File: config.mk
export PLATFORM = ihp-sg13g2
export DESIGN_NAME = bounce_gen
export DESIGN_NICKNAME = d
export VERILOG_FILES = /design/src/rtl/bounce_gen_pkg.sv /design/src/rtl/bounce_gen_lfsr.sv /design/src/rtl/bounce_gen.sv
export SDC_FILE = /design/constraint.sdc
export NUM_CORES = 1
export LEC_CHECK = 0
export ABC_AREA = 1
export BUFFER_PORTS_ARGS = -buffer_cell sg13g2_buf_2
export CELL_PAD_IN_SITES_DETAIL_PLACEMENT = 0
export CELL_PAD_IN_SITES_GLOBAL_PLACEMENT = 1
export CORE_ASPECT_RATIO = 1.2
export CORE_MARGIN = 30
export CORE_UTILIZATION = 44
export DETAILED_ROUTE_END_ITERATION = 8
export GPL_ROUTABILITY_DRIVEN = 0
export PLACE_DENSITY = 0.82
export SETUP_SLACK_MARGIN = 0.02
export SYNTH_ARGS = -nofsm -noshare
export SYNTH_HDL_FRONTEND = slang
export SYNTH_HIERARCHICAL = 1
export SYNTH_SLANG_ARGS = --single-unit
File: constraint.sdc
create_clock -name clk_i -period 2.1 [get_ports clk_i]
set_clock_uncertainty 0.1 [all_clocks]
set_input_delay 0.42 -clock clk_i [delete_from_list [all_inputs] [get_ports clk_i]]
set_output_delay 0.42 -clock clk_i [all_outputs]
set_load 0.005 [all_outputs]
File: src/rtl/bounce_gen_pkg.sv
// Shared types and constants for the bounce_gen switch-bounce emulator.
package bounce_gen_pkg;

  typedef enum logic [2:0] {
    IDLE,
    GLITCH_NEW,
    GLITCH_OLD,
    SETTLE,
    DONE
  } state_t;

  localparam int unsigned LFSR_W = 16;
  localparam logic [LFSR_W-1:0] LFSR_POLY = 16'hB400;

  // One Galois shift: output bit 0 folds the polynomial back into the register.
  function automatic logic [LFSR_W-1:0] lfsr_next(input logic [LFSR_W-1:0] cur);
    return (cur >> 1) ^ (cur[0] ? LFSR_POLY : '0);
  endfunction

endpackage

File: src/rtl/bounce_gen_lfsr.sv
// 16-bit Galois LFSR that advances one step whenever step_i is high.
module bounce_gen_lfsr
  import bounce_gen_pkg::*;
#(
  parameter logic [LFSR_W-1:0] SEED = 16'hACE1
) (
  input  logic              clk_i,
  input  logic              rst_i,
  input  logic              step_i,
  output logic [LFSR_W-1:0] lfsr_o
);

  always_ff @(posedge clk_i) begin
    if (rst_i) begin
      lfsr_o <= SEED;
    end else if (step_i) begin
      lfsr_o <= lfsr_next(lfsr_o);
    end
  end

endmodule

File: src/rtl/bounce_gen.sv
// Emulated bouncy switch: glitch pairs between old/new level, then a settle hold.
// BOUNCE_GEN_RAND_EN selects LFSR-randomised phase delays; otherwise every delay is the maximum.
module bounce_gen
  import bounce_gen_pkg::*;
#(
  parameter int unsigned MIN_DELAY     = 1,
  parameter int unsigned DW            = 4,
  parameter int unsigned NUM_BOUNCES   = 3,
  parameter int unsigned SETTLE_CYCLES = 30,
  parameter logic [15:0] SEED          = 16'hACE1
) (
  input  logic clk_i,
  input  logic rst_i,
  input  logic start_i,
  input  logic level_i,
  output logic sw_o,
  output logic busy_o,
  output logic done_o
);

  localparam int unsigned CW        = (DW + 8 > 16) ? DW + 8 : 16;
  localparam int unsigned MAX_DELAY = MIN_DELAY + 2**DW - 1;

  state_t        state;
  logic [CW-1:0] cnt;
  logic [8:0]    pair_cnt;
  logic          target;
  logic [DW+7:0] delay;

`ifdef BOUNCE_GEN_RAND_EN
  logic [LFSR_W-1:0] lfsr_val;
  logic              load_delay;

  bounce_gen_lfsr #(.SEED(SEED)) u_lfsr (
    .clk_i  (clk_i),
    .rst_i  (rst_i),
    .step_i (load_delay),
    .lfsr_o (lfsr_val)
  );

  assign delay = (DW+8)'(MIN_DELAY) + {8'd0, lfsr_val[DW-1:0]};

  // Mirrors every point in the FSM where a phase delay is loaded into cnt.
  always_comb begin
    load_delay = 1'b0;
    case (state)
      IDLE:       load_delay = start_i && (level_i != sw_o) && (NUM_BOUNCES > 0);
      GLITCH_NEW: load_delay = (cnt == '0);
      GLITCH_OLD: load_delay = (cnt == '0) && ((pair_cnt + 9'd1) < 9'(NUM_BOUNCES));
      default:    load_delay = 1'b0;
    endcase
  end
`else
  assign delay = (DW+8)'(MAX_DELAY);
`endif

  always_ff @(posedge clk_i) begin
    if (rst_i) begin
      state    <= IDLE;
      sw_o     <= 1'b0;
      busy_o   <= 1'b0;
      done_o   <= 1'b0;
      cnt      <= '0;
      pair_cnt <= '0;
      target   <= 1'b0;
    end else begin
      done_o <= 1'b0;
      case (state)
        IDLE: begin
          if (start_i) begin
            target <= level_i;
            if (level_i != sw_o) begin
              sw_o     <= level_i;
              busy_o   <= 1'b1;
              pair_cnt <= '0;
              if (NUM_BOUNCES > 0) begin
                state <= GLITCH_NEW;
                cnt   <= CW'(delay) - CW'(1);
              end else begin
                state <= SETTLE;
                cnt   <= CW'(SETTLE_CYCLES - 1);
              end
            end else begin
              state  <= DONE;
              done_o <= 1'b1;
            end
          end
        end
        GLITCH_NEW: begin
          if (cnt == '0) begin
            state <= GLITCH_OLD;
            sw_o  <= ~target;
            cnt   <= CW'(delay) - CW'(1);
          end else begin
            cnt <= cnt - CW'(1);
          end
        end
        GLITCH_OLD: begin
          if (cnt == '0) begin
            pair_cnt <= pair_cnt + 9'd1;
            sw_o     <= target;
            if ((pair_cnt + 9'd1) < 9'(NUM_BOUNCES)) begin
              state <= GLITCH_NEW;
              cnt   <= CW'(delay) - CW'(1);
            end else begin
              state <= SETTLE;
              cnt   <= CW'(SETTLE_CYCLES - 1);
            end
          end else begin
            cnt <= cnt - CW'(1);
          end
        end
        SETTLE: begin
          if (cnt == '0) begin
            state  <= DONE;
            busy_o <= 1'b0;
            done_o <= 1'b1;
          end else begin
            cnt <= cnt - CW'(1);
          end
        end
        DONE: begin
          state <= IDLE;
        end
        default: begin
          state <= IDLE;
        end
      endcase
    end
  end

endmodule

==> results of run 1 <==
-- logic make-up (layout without fill, tap and decap cells) --
kind of cell | after synthesis | count (layout)
compound gates | 44 | 44
buf+inv | 31 | 67
flops | 32 | 32
xor+xnor | 12 | 12
simple gates | 127 | 127
other cells | 1 | 32
-- worst max path at each step --
| stage | endpoint | slack (ps) | depth (start not counted) | start |
|---|---|---|---|---|
| 5_1_grt | pair_cnt[4] | -4 | 15 | cnt[1] |
| 2_1_floorplan | cnt[10] | 180 | 14 | cnt[0] |
| 3_5_place_dp | cnt[2] | 90 | 13 | cnt[0] |
| 4_1_cts | cnt[2] | 70 | 13 | cnt[0] |
| 6_report | pair_cnt[4] | 170 | 15 | cnt[1] |
| 3_3_place_gp | cnt[3] | 160 | 13 | cnt[0] |
-- stage by stage --
step                cells  TNS (ps)  power [mW]  worst slack, ps   util
floorplan             278         0        1.92              183      -
global placement      289         0        2.13              160  0.495
global route          314     -7.04        2.72            -3.93  0.530
detailed placement    289         0        2.13             89.6  0.495
CTS                   298         0        2.44             70.4  0.512
finish                314         0        2.54              165  0.530
-- sequential cells by signal (all words and copies together), names as in the netlist --
| name | flops |
|---|---|
| state | 3 |
| done_o | 1 |
| sw_o | 1 |
| cnt | 16 |
| target | 1 |
| pair_cnt | 9 |
| busy_o | 1 |
-- power breakdown --
| group | internal [mW] | switching (mW) |
|---|---|---|
| registers | 1.06 | 0.0801 |
| logic | 0.447 | 0.650 |
| clock network | 0.156 | 0.146 |
-- critical path, delay by kind of cell (launching register included) --
kind / cells / cell delay, ps
and+or+nand+nor: 12 / 1260
buffers and inverters: 3 / 250
DFF: 1 / 190
-- placed cells by master, fill, tap and decap left out --
| master | count |
|---|---|
| a21oi_1 | 27 |
| a21oi_2 | 2 |
| a221oi_1 | 1 |
| and2_1 | 3 |
| and3_1 | 1 |
| buf_1 | 22 |
| buf_2 | 8 |
| buf_4 | 11 |
| dfrbpq_1 | 30 |
| dfrbpq_2 | 2 |
| inv_1 | 25 |
| inv_2 | 1 |
| nand2_1 | 37 |
| nand2_2 | 11 |
| nand2b_1 | 4 |
| nand2b_2 | 1 |
| nand3_1 | 20 |
| nand3b_1 | 3 |
| nor2_1 | 25 |
| nor2_2 | 3 |
| nor2b_1 | 7 |
| nor3_1 | 5 |
| nor3_2 | 7 |
| o21ai_1 | 14 |
| tiehi | 32 |
| xnor2_1 | 9 |
| xor2_1 | 3 |
-- final cells by class --
| cell class | instances | area, sq um | area share |
|---|---|---|---|
| multi-input cells | 183 | 1730 | 0.425 |
| repair buffers | 32 | 261 | 0.0643 |
| clock buffers | 9 | 131 | 0.0321 |
| tie cells | 32 | 232 | 0.0571 |
| inverters | 26 | 143 | 0.0353 |
| flip-flops and latches | 32 | 1570 | 0.387 |
-- routing by layer --
layer | track usage | vias up | share of wire
Metal1 | - | 933 | -
Metal2 | 0.0926 | 689 | 0.55
Metal3 | 0.0550 | 19 | 0.43
Metal4 | 0.000415 | 0 | 0.021
Metal5 | 0 | - | 0
-- timing repair --
item	in CTS	in global routing
hold buffers	0	0
setup buffers	0	16
gates resized for setup	0	5
setup endpoints to repair	0	20
==> results.md, run 1 <==
- I/O Pins: 7
- Clock slew at reported path FFs: approximately 40 ps
- Crit-path cells: nor2_2 > nand3_1 > nor3_2 > nand3_1 > nor3_2 > nand3_1 > buf_1 > nor3_2 > nand2_2 > nand2_2 > nand2_2 > buf_1 > inv_2 > nor2_1 > nor3_2
- Clock buffer depth: 2
- Minimum clock period: about 1900 ps
- Hold_ws: between 200 and 250 ps
- Root buffer cell: buf_4
- Die width: between 100 and 150 um
- Top post-synthesis cells by count: 37 x nand2_1, 32 x dfrbpq_1, 27 x a21oi_1, 25 x inv_1, 25 x nor2_1
- Max cap viols: 0
- Crit path max fanout: 6
- Simple-Gate Fraction of Synth Area: 0.324
- DR WL Metal4: around 120 um
- Number of global-route vias before repair: 1,576
- Post-route ant nets: 0
- Worst-Skew Late Latency: approximately 230 ps
- Largest net degree at the start of global routing: 9
- Slew HR: 0.895
- Mean post-synth cell area: between 10 and 15 sq um
- TritonCTS buffer count: 9
- Vias: 1,641
- Reg2Reg Setup Slack: approximately 170 ps
- Core area: between 0.007 and 0.008 sq mm
- Die area: about 0.022 sq mm
- Reg-to-reg critical path startpoint: cnt[1]
- Avg Vias per Cell: approximately 5.2
- Worst hold path depth: 2
- CTS H-tree lvls: 3
- Synth area leaders: dfrbpq_1 45%, nand2_1 7.7%, a21oi_1 7.0%
- Iteration-0 DRC Markers: around 130
- Min-Delay Startpoint: cnt[7]
- Post-Place Cell Area: between 0.003 and 0.004 sq mm
- DRT Pass-1 Iters: 4
- Drt total wl: around 5500 um
- Initial antenna violation count: 0
- Crit path DAT: 1930 ps
- Final instance area: 0.00406 sq mm
- Layout area overhead: 15.9%
- Most frequent cell after synthesis: nand2_1
- Max-fanout violation count: 0
- Element type at the critical path end: register
- R2R depth: 15
- Worst Hold Path EP: cnt[7]
- Row cnt: 25
- N_taps: 0
- Max stage delay on crit path: ~190 ps
- Wire length on Metal2: around 3000 um
- Final setup viols: 0
- Post-DP HPWL: between 4000 and 5000 um
- Synth top area share: 0.447
- Synth warnings: 3
- VDD IR-drop max: between 5 and 6 mV
- Cell Area, Synth: 0.00351 sq mm
- Slew Viols, Final: 0
- Worst path slowest cell: dfrbpq_2
- Library cells used by synthesis: 27
- Filler instances: between 400 and 500
- Min-Delay Path Class: register to register
- Path type of the worst setup path: register to register
- CTS tree: built
- Seq cells post-synth: 32
- Crit-path most repeated cell: nor3_2
- First-pass GRT wire length: about 8800 um
- Mapped Cells: between 200 and 250
- Critical Path Start Type: register
- Mux cell area share after synthesis: 0
- Status: complete, no violations
- Chip Height: 158 um
- Fraction of layout cells with a size suffix above 1: 0.146
- Final hold vios: 0
- Worst-Margin Slew: 264 ps
- Metal3 WL: between 2000 and 2500 um
- Total grt overflow: 0
- IO Port Bufs: 6
- Initial Utilization: 0.457
- Fraction of the cycle the final worst path needs: 0.921
- PwrDens: about 630 mW/mm^2
- Post-route DRC: 0
- Seq/Total Area, Yosys: 0.447
- Total track usage: 0.0359
- Maximum clock frequency: about 0.52 GHz
- Largest family of logic cells by synthesized area: simple AND/OR/NAND/NOR gates
- Main synth FF type: dfrbpq_1
- Synth area leader: dfrbpq_1
- Xor/xnor share of the synthesized area: 0.0497
- Reg-to-Reg End: pair_cnt[4]
- Nets@finish: 320
- Crit path required time: around 2100 ps
- Inserted Diodes: 0
- Leakage power: 231 nW
- Clock sink count: 32
- Post-synthesis compound-gate area fraction: 0.119
- Post-DR wirelength/cell: roughly 18 um
Note: power is estimated with default switching activity, not from simulation.
==> run 2: changes to the inputs <==
--- a/config.mk
+++ b/config.mk
@@ -10,7 +10,7 @@
 export CELL_PAD_IN_SITES_DETAIL_PLACEMENT = 0
 export CELL_PAD_IN_SITES_GLOBAL_PLACEMENT = 1
 export CORE_ASPECT_RATIO = 1.2
-export CORE_MARGIN = 30
+export CORE_MARGIN = 20
 export CORE_UTILIZATION = 44
 export DETAILED_ROUTE_END_ITERATION = 8
 export GPL_ROUTABILITY_DRIVEN = 0
==> results.md, run 2 (same netlist as run 1, synthesis figures left out) <==
- Most frequent cells in the layout: 37 x nand2_1, 32 x dfrbpq_1, 32 x tiehi, 27 x a21oi_1 (was 37 x nand2_1, 32 x tiehi, 30 x dfrbpq_1, 27 x a21oi_1)
- I/O Pins: 7 (unchanged)
- Clock sink count: 32 (unchanged)
- Crit path max fanout: 8 (was 6)
- IO Port Bufs: 6 (unchanged)
- Row cnt: 25 (unchanged)
- Worst Hold Path EP: cnt[6] (was cnt[7])
- Reg-to-reg critical path startpoint: cnt[0] (was cnt[1])
- CTS tree: built (unchanged)
- First-pass GRT wire length: 8750 um (was 8790 um)
- Post-Place Cell Area: 0.00380 sq mm (about the same)
- Flip-flop count of the largest register after layout: 16 (unchanged)
- Final worst slack: 203 ps (was 165 ps)
- Element type at the critical path end: register (unchanged)
- Final instance area: 0.00396 sq mm (was 0.00406 sq mm)
- Post-route ant nets: 0 (unchanged)
- Total track usage: 0.0470 (was 0.0359)
- Reg-to-Reg End: cnt[10] (was pair_cnt[4])
- Iteration-0 DRC Markers: 85 (was 128)
- DRT Pass-1 Iters: 4 (unchanged)
- Crit-path cells: nor2_2 > nand3_1 > nor3_2 > nand3_1 > nor3_2 > nand3_1 > nor2_2 > nand2_2 > nor2_2 > nand2_2 > nand2_2 > buf_4 > nand2_1 > a21oi_2 (was nor2_2 > nand3_1 > nor3_2 > nand3_1 > nor3_2 > nand3_1 > buf_1 > nor3_2 > nand2_2 > nand2_2 > nand2_2 > buf_1 > inv_2 > nor2_1 > nor3_2)
- Clock slew at reported path FFs: 40 ps (about the same)
- Crit path required time: 2100 ps (about the same)
- CTS H-tree lvls: 3 (unchanged)
- Largest net degree at the start of global routing: 9 (unchanged)
- Slew Viols, Final: 0 (unchanged)
- Largest regs: cnt: 16 flops, pair_cnt: 9 flops, state: 3 flops (unchanged)
- Status: complete, no violations (unchanged)
- Nets@finish: 308 (was 320)
- Root buffer cell: buf_4 (unchanged)
- Critical Path Start Type: register (unchanged)
- Total grt overflow: 0 (unchanged)
- Slew HR: 0.907 (was 0.895)
- Final hold vios: 0 (unchanged)
- Drt total wl: 5250 um (was 5500 um)
- Max-fanout violation count: 0 (unchanged)
- Die width: 121 um (was 141 um)
- Post-DP HPWL: 4150 um (was 4120 um)
- Path type of the worst setup path: register to register (unchanged)
- Pre-CTS setup slack: 100 ps (was 89.6 ps)
- Fraction of the cycle the final worst path needs: 0.903 (was 0.921)
- Crit path DAT: 1890 ps (was 1930 ps)
- Die area: 0.0167 sq mm (was 0.0223 sq mm)
- Filler instances: 468 (was 485)
- Post-route DRC: 0 (unchanged)
- Vias: 1,619 (was 1,641)
- TritonCTS buffer count: 9 (unchanged)
- Minimum clock period: 1900 ps (was 1930 ps)
- Max stage delay on crit path: 200 ps (was 190 ps)
- Chip Height: 138 um (was 158 um)
- Inserted Diodes: 0 (unchanged)
- Min-Delay Path Class: register to register (unchanged)
- Final std cells w/o fill: 302 (was 314)
- Final setup viols: 0 (unchanged)
- Post-DR wirelength/cell: 17.4 um (was 17.5 um)
- Worst hold path depth: 2 (unchanged)
- Number of global-route vias before repair: 1,600 (was 1,576)
- Leakage power: 242 nW (was 231 nW)
- Placed cells: 290 (was 289)
- R2R depth: 14 (was 15)
- Worst path slowest cell: dfrbpq_1 (was dfrbpq_2)
- Reg2Reg Setup Slack: 200 ps (was 170 ps)
- Fraction of layout cells with a size suffix above 1: 0.139 (was 0.146)
- Maximum clock frequency: 0.527 GHz (was 0.517 GHz)
- Layout area overhead: 13.1% (was 15.9%)
- N_taps: 0 (unchanged)
- Core area: 0.00767 sq mm (unchanged)
- Initial antenna violation count: 0 (unchanged)
- Worst-Skew Late Latency: 220 ps (was 230 ps)
- Biggest register: cnt (unchanged)
- Initial Utilization: 0.457 (unchanged)
- Avg Vias per Cell: 5.36 (was 5.23)
- Min-Delay Startpoint: cnt[6] (was cnt[7])
- PwrDens: 615 mW/mm^2 (was 626 mW/mm^2)
- VDD IR-drop max: 11.9 mV (was 5.80 mV)
- Hold Buf Count CTS: 0 (unchanged)
- Clock buffer depth: 2 (unchanged)
- Worst-Margin Slew: 234 ps (was 264 ps)
- Max cap viols: 0 (unchanged)
- Commonest non-fill, non-tap cell in the layout: nand2_1 (unchanged)
## run 2: layer usage
metal	vias up	routed length, um	global-route usage
Metal1	913	-	-
Metal4	0	122	0
Metal2	680	2880	0.116
Metal5	-	0	0
Metal3	26	2250	0.0760
## run 2: worst max-delay path by stage
stage          startpoint      end
2_1_floorplan      cnt[0]  cnt[10]
3_3_place_gp       cnt[0]   cnt[3]
3_5_place_dp       cnt[0]   cnt[2]
4_1_cts            cnt[0]   cnt[2]
5_1_grt            cnt[0]  cnt[10]
6_report           cnt[0]  cnt[10]
## run 2: metrics by stage
step / hold WS (ps) / TNS, ps / power, mW / util
after CTS: 211 / 0 / 2.43 / 0.513
final: 204 / 0 / 2.44 / 0.517
after global routing: 222 / -1.91 / 2.62 / 0.517
after detailed placement: 200 / 0 / 2.13 / 0.496
after floorplan: 175 / 0 / 1.92 / -
after global placement: 192 / 0 / 2.13 / 0.496
## run 2: repair_timing
item	in CTS	in global routing
gates resized for setup	0	2
setup endpoints to repair	0	18
endpoints found under the hold margin	0	0
setup buffers	0	3
## run 2: cell type report
cell class	count	area [sq um]	area share
clock buffer	9	131	0.0330
inverter	26	143	0.0362
multi-input combinational	183	1730	0.435
sequential	32	1570	0.395
tie	32	232	0.0586
timing repair buffer	20	165	0.0416
## run 2: worst max-delay path: cells and delay by family, from the launching register on
family / cells / cell delay [ps]
AO/OA/AOI/OAI: 1 / 60
flip-flops: 1 / 200
AND/OR/NAND/NOR: 12 / 1240
buffers and inverters: 1 / 150
## run 2: where the power goes
part	internal (mW)	switching, mW	total [mW]
logic	0.384	0.619	1.00
registers	1.06	0.0825	1.14
clock network	0.156	0.136	0.292
total	1.60	0.837	2.44
==> run 3: changes to the inputs <==
--- a/config.mk
+++ b/config.mk
@@ -15,8 +15,10 @@
 export DETAILED_ROUTE_END_ITERATION = 8
 export GPL_ROUTABILITY_DRIVEN = 0
 export PLACE_DENSITY = 0.82
+export REMOVE_ABC_BUFFERS = 1
 export SETUP_SLACK_MARGIN = 0.02
 export SYNTH_ARGS = -nofsm -noshare
 export SYNTH_HDL_FRONTEND = slang
 export SYNTH_HIERARCHICAL = 1
 export SYNTH_SLANG_ARGS = --single-unit
+export TNS_END_PERCENT = 50
==> results.md, run 3 (same netlist as run 1, synthesis figures left out) <==
- Status: complete, no violations (unchanged)
- Initial Utilization: 0.457 (unchanged)
- Final hold vios: 0 (unchanged)
- IO Port Bufs: 6 (unchanged)
- Row cnt: 25 (unchanged)
- Fraction of layout cells with a size suffix above 1: 0.151 (was 0.139)
- Critical Path Start Type: register (unchanged)
- DRT Pass-1 Iters: 4 (unchanged)
- Nets@finish: 318 (was 308)
- Max cap viols: 0 (unchanged)
- Slew HR: 0.905 (was 0.907)
- Switching part of the total: 0.344 (was 0.343)
- Clock sink count: 32 (unchanged)
- Vias: 1,646 (was 1,619)
- Final instance area: 0.00407 sq mm (was 0.00396 sq mm)
- Path type of the worst setup path: register to register (unchanged)
- First-pass GRT wire length: 9160 um (was 8750 um)
- Worst-Margin Slew: 237 ps (was 234 ps)
- Filler instances: 465 (was 468)
- Max stage delay on crit path: 200 ps (about the same)
- Final std cells w/o fill: 312 (was 302)
- Crit path required time: 2100 ps (about the same)
- R2R depth: 14 (unchanged)
- Slew Viols, Final: 0 (unchanged)
- Post-route DRC: 0 (unchanged)
- Flip-flop count of the largest register after layout: 16 (unchanged)
- Chip Height: 138 um (unchanged)
- Final setup viols: 0 (unchanged)
- Total grt overflow: 0 (unchanged)
- Max-fanout violation count: 0 (unchanged)
- Internal power: 1.68 mW (was 1.60 mW)
- Worst path slowest cell: dfrbpq_2 (was dfrbpq_1)
- CP delay by family, top: simple AND/OR/NAND/NOR gates (unchanged)
- Commonest non-fill, non-tap cell in the layout: nand2_1 (unchanged)
- Leakage power: 237 nW (was 242 nW)
- Hold Buf Count CTS: 0 (unchanged)
- Core area: 0.00767 sq mm (unchanged)
- Number of global-route vias before repair: 1,676 (was 1,600)
- Maximum clock frequency: 0.511 GHz (was 0.527 GHz)
- Crit path max fanout: 7 (was 8)
- Min-Delay Path Class: register to register (unchanged)
- PwrDens: 628 mW/mm^2 (was 615 mW/mm^2)
- CTS tree: built (unchanged)
- Sw power: 0.881 mW (was 0.837 mW)
- Die width: 121 um (unchanged)
- N_taps: 0 (unchanged)
- Iteration-0 DRC Markers: 110 (was 85)
- Layout area overhead: 16.2% (was 13.1%)
- Placed cells: 291 (was 290)
- Largest regs: cnt: 16 flops, pair_cnt: 9 flops, state: 3 flops (unchanged)
- Post-DR wirelength/cell: 17.2 um (was 17.4 um)
- Avg Vias per Cell: 5.28 (was 5.36)
- Comb power frac: 0.436 (was 0.411)
- Clock buffer depth: 2 (unchanged)
- Total track usage: 0.0498 (was 0.0470)
- Root buffer cell: buf_4 (unchanged)
- CTS H-tree lvls: 3 (unchanged)
- Sequential Power Share: 0.449 (was 0.469)
- WP buf/inv: 3 (was 1)
- VDD IR-drop max: 5.92 mV (was 11.9 mV)
- Most frequent cells in the layout: 37 x nand2_1, 32 x tiehi, 30 x dfrbpq_1, 27 x a21oi_1, 25 x inv_1 (was 37 x nand2_1, 32 x dfrbpq_1, 32 x tiehi, 27 x a21oi_1)
- Final Power: 2.56 mW (was 2.44 mW)
- Element type at the critical path end: register (unchanged)
- TritonCTS buffer count: 9 (unchanged)
- Largest net degree at the start of global routing: 9 (unchanged)
- Final TNS setup: 0 ps (unchanged)
- Die area: 0.0167 sq mm (unchanged)
- Post-DP HPWL: 3940 um (was 4150 um)
- Clock slew at reported path FFs: 40 ps (about the same)
- FF+latch area: 0.00157 sq mm (about the same)
- Fraction of the cycle the final worst path needs: 0.932 (was 0.903)
- Initial antenna violation count: 0 (unchanged)
- Crit-path cells: nor2_2 > nand3_1 > nor3_2 > nand3_1 > nor3_2 > nand3_1 > buf_4 > nor3_2 > nand2_2 > buf_1 > buf_1 > nor2_1 > o21ai_1 > a21oi_1 (was nor2_2 > nand3_1 > nor3_2 > nand3_1 > nor3_2 > nand3_1 > nor2_2 > nand2_2 > nor2_2 > nand2_2 > nand2_2 > buf_4 > nand2_1 > a21oi_2)
- Worst-Skew Late Latency: 230 ps (was 220 ps)
- Clock Power Share: 0.116 (was 0.120)
- Post-Place Cell Area: 0.00381 sq mm (was 0.00380 sq mm)
- Minimum clock period: 1960 ps (was 1900 ps)
- Critical path depth in cells: 14 (unchanged)
- Worst hold path depth: 2 (unchanged)
- Post-route ant nets: 0 (unchanged)
- Multi-input gate area: 0.00173 sq mm (about the same)
- Inserted Diodes: 0 (unchanged)
- Biggest register: cnt (unchanged)
- Drt total wl: 5370 um (was 5250 um)
- Crit path DAT: 1960 ps (was 1890 ps)
- I/O Pins: 7 (unchanged)
-- run 3: changes by cell type in the layout (fill, tap and decap cells not counted), sizes merged --
cell	delta
buf	+10
-- run 3: final cells by class --
class | instances | area share
sequential | 32 | 0.386
tie | 32 | 0.0570
timing repair buffer | 30 | 0.0628
inverter | 26 | 0.0379
clock buffer | 9 | 0.0321
multi-input combinational | 183 | 0.424
-- run 3: through the flow --
stage	util	hold slack (ps)	worst slack, ps
after floorplan	-	174	190
after global placement	0.497	190	190
after detailed placement	0.497	196	150
after CTS	0.514	207	124
after global routing	0.531	227	-19.4
final	0.531	203	142
-- run 3: path summary, 6_finish.rpt --
path	to	from	slack, ps
worst min-delay path	cnt[6]	cnt[6]	200
worst min register to register	cnt[6]	cnt[6]	200
worst max-delay path	pair_cnt[0]	cnt[1]	140
worst max register to register	pair_cnt[0]	cnt[1]	140
-- run 3: what timing repair did --
item | CTS | global route
resized for setup | 0 | 8
setup buffers | 0 | 12
endpoints found under the setup margin | 0 | 17
-- run 3: power groups by stage --
stage          Clock [mW]  Sequential (mW)  Combinational, mW
2_1_floorplan           0             1.14              0.741
5_1_grt             0.339             1.16               1.26
3_3_place_gp            0             1.15              0.982
4_1_cts             0.311             1.15              0.984
6_report            0.296             1.15               1.11
3_5_place_dp            0             1.15              0.976
-- run 3: layer usage --
metal,global-route usage,share of wire,wire [um]
Metal2,0.128,0.57,3070
Metal3,0.0766,0.41,2210
Metal4,0,0.017,92
Metal5,0,0,0
-- run 3: worst register-to-register path, stage delays in order, from the launching register on --
cell and delay (ps):
dfrbpq_2 200, nor2_2 60, nand3_1 140, nor3_2 120, nand3_1 130, nor3_2 150
nand3_1 130, buf_4 110, nor3_2 140, nand2_2 110, buf_1 100, buf_1 140
nor2_1 80, o21ai_1 70, a21oi_1 70
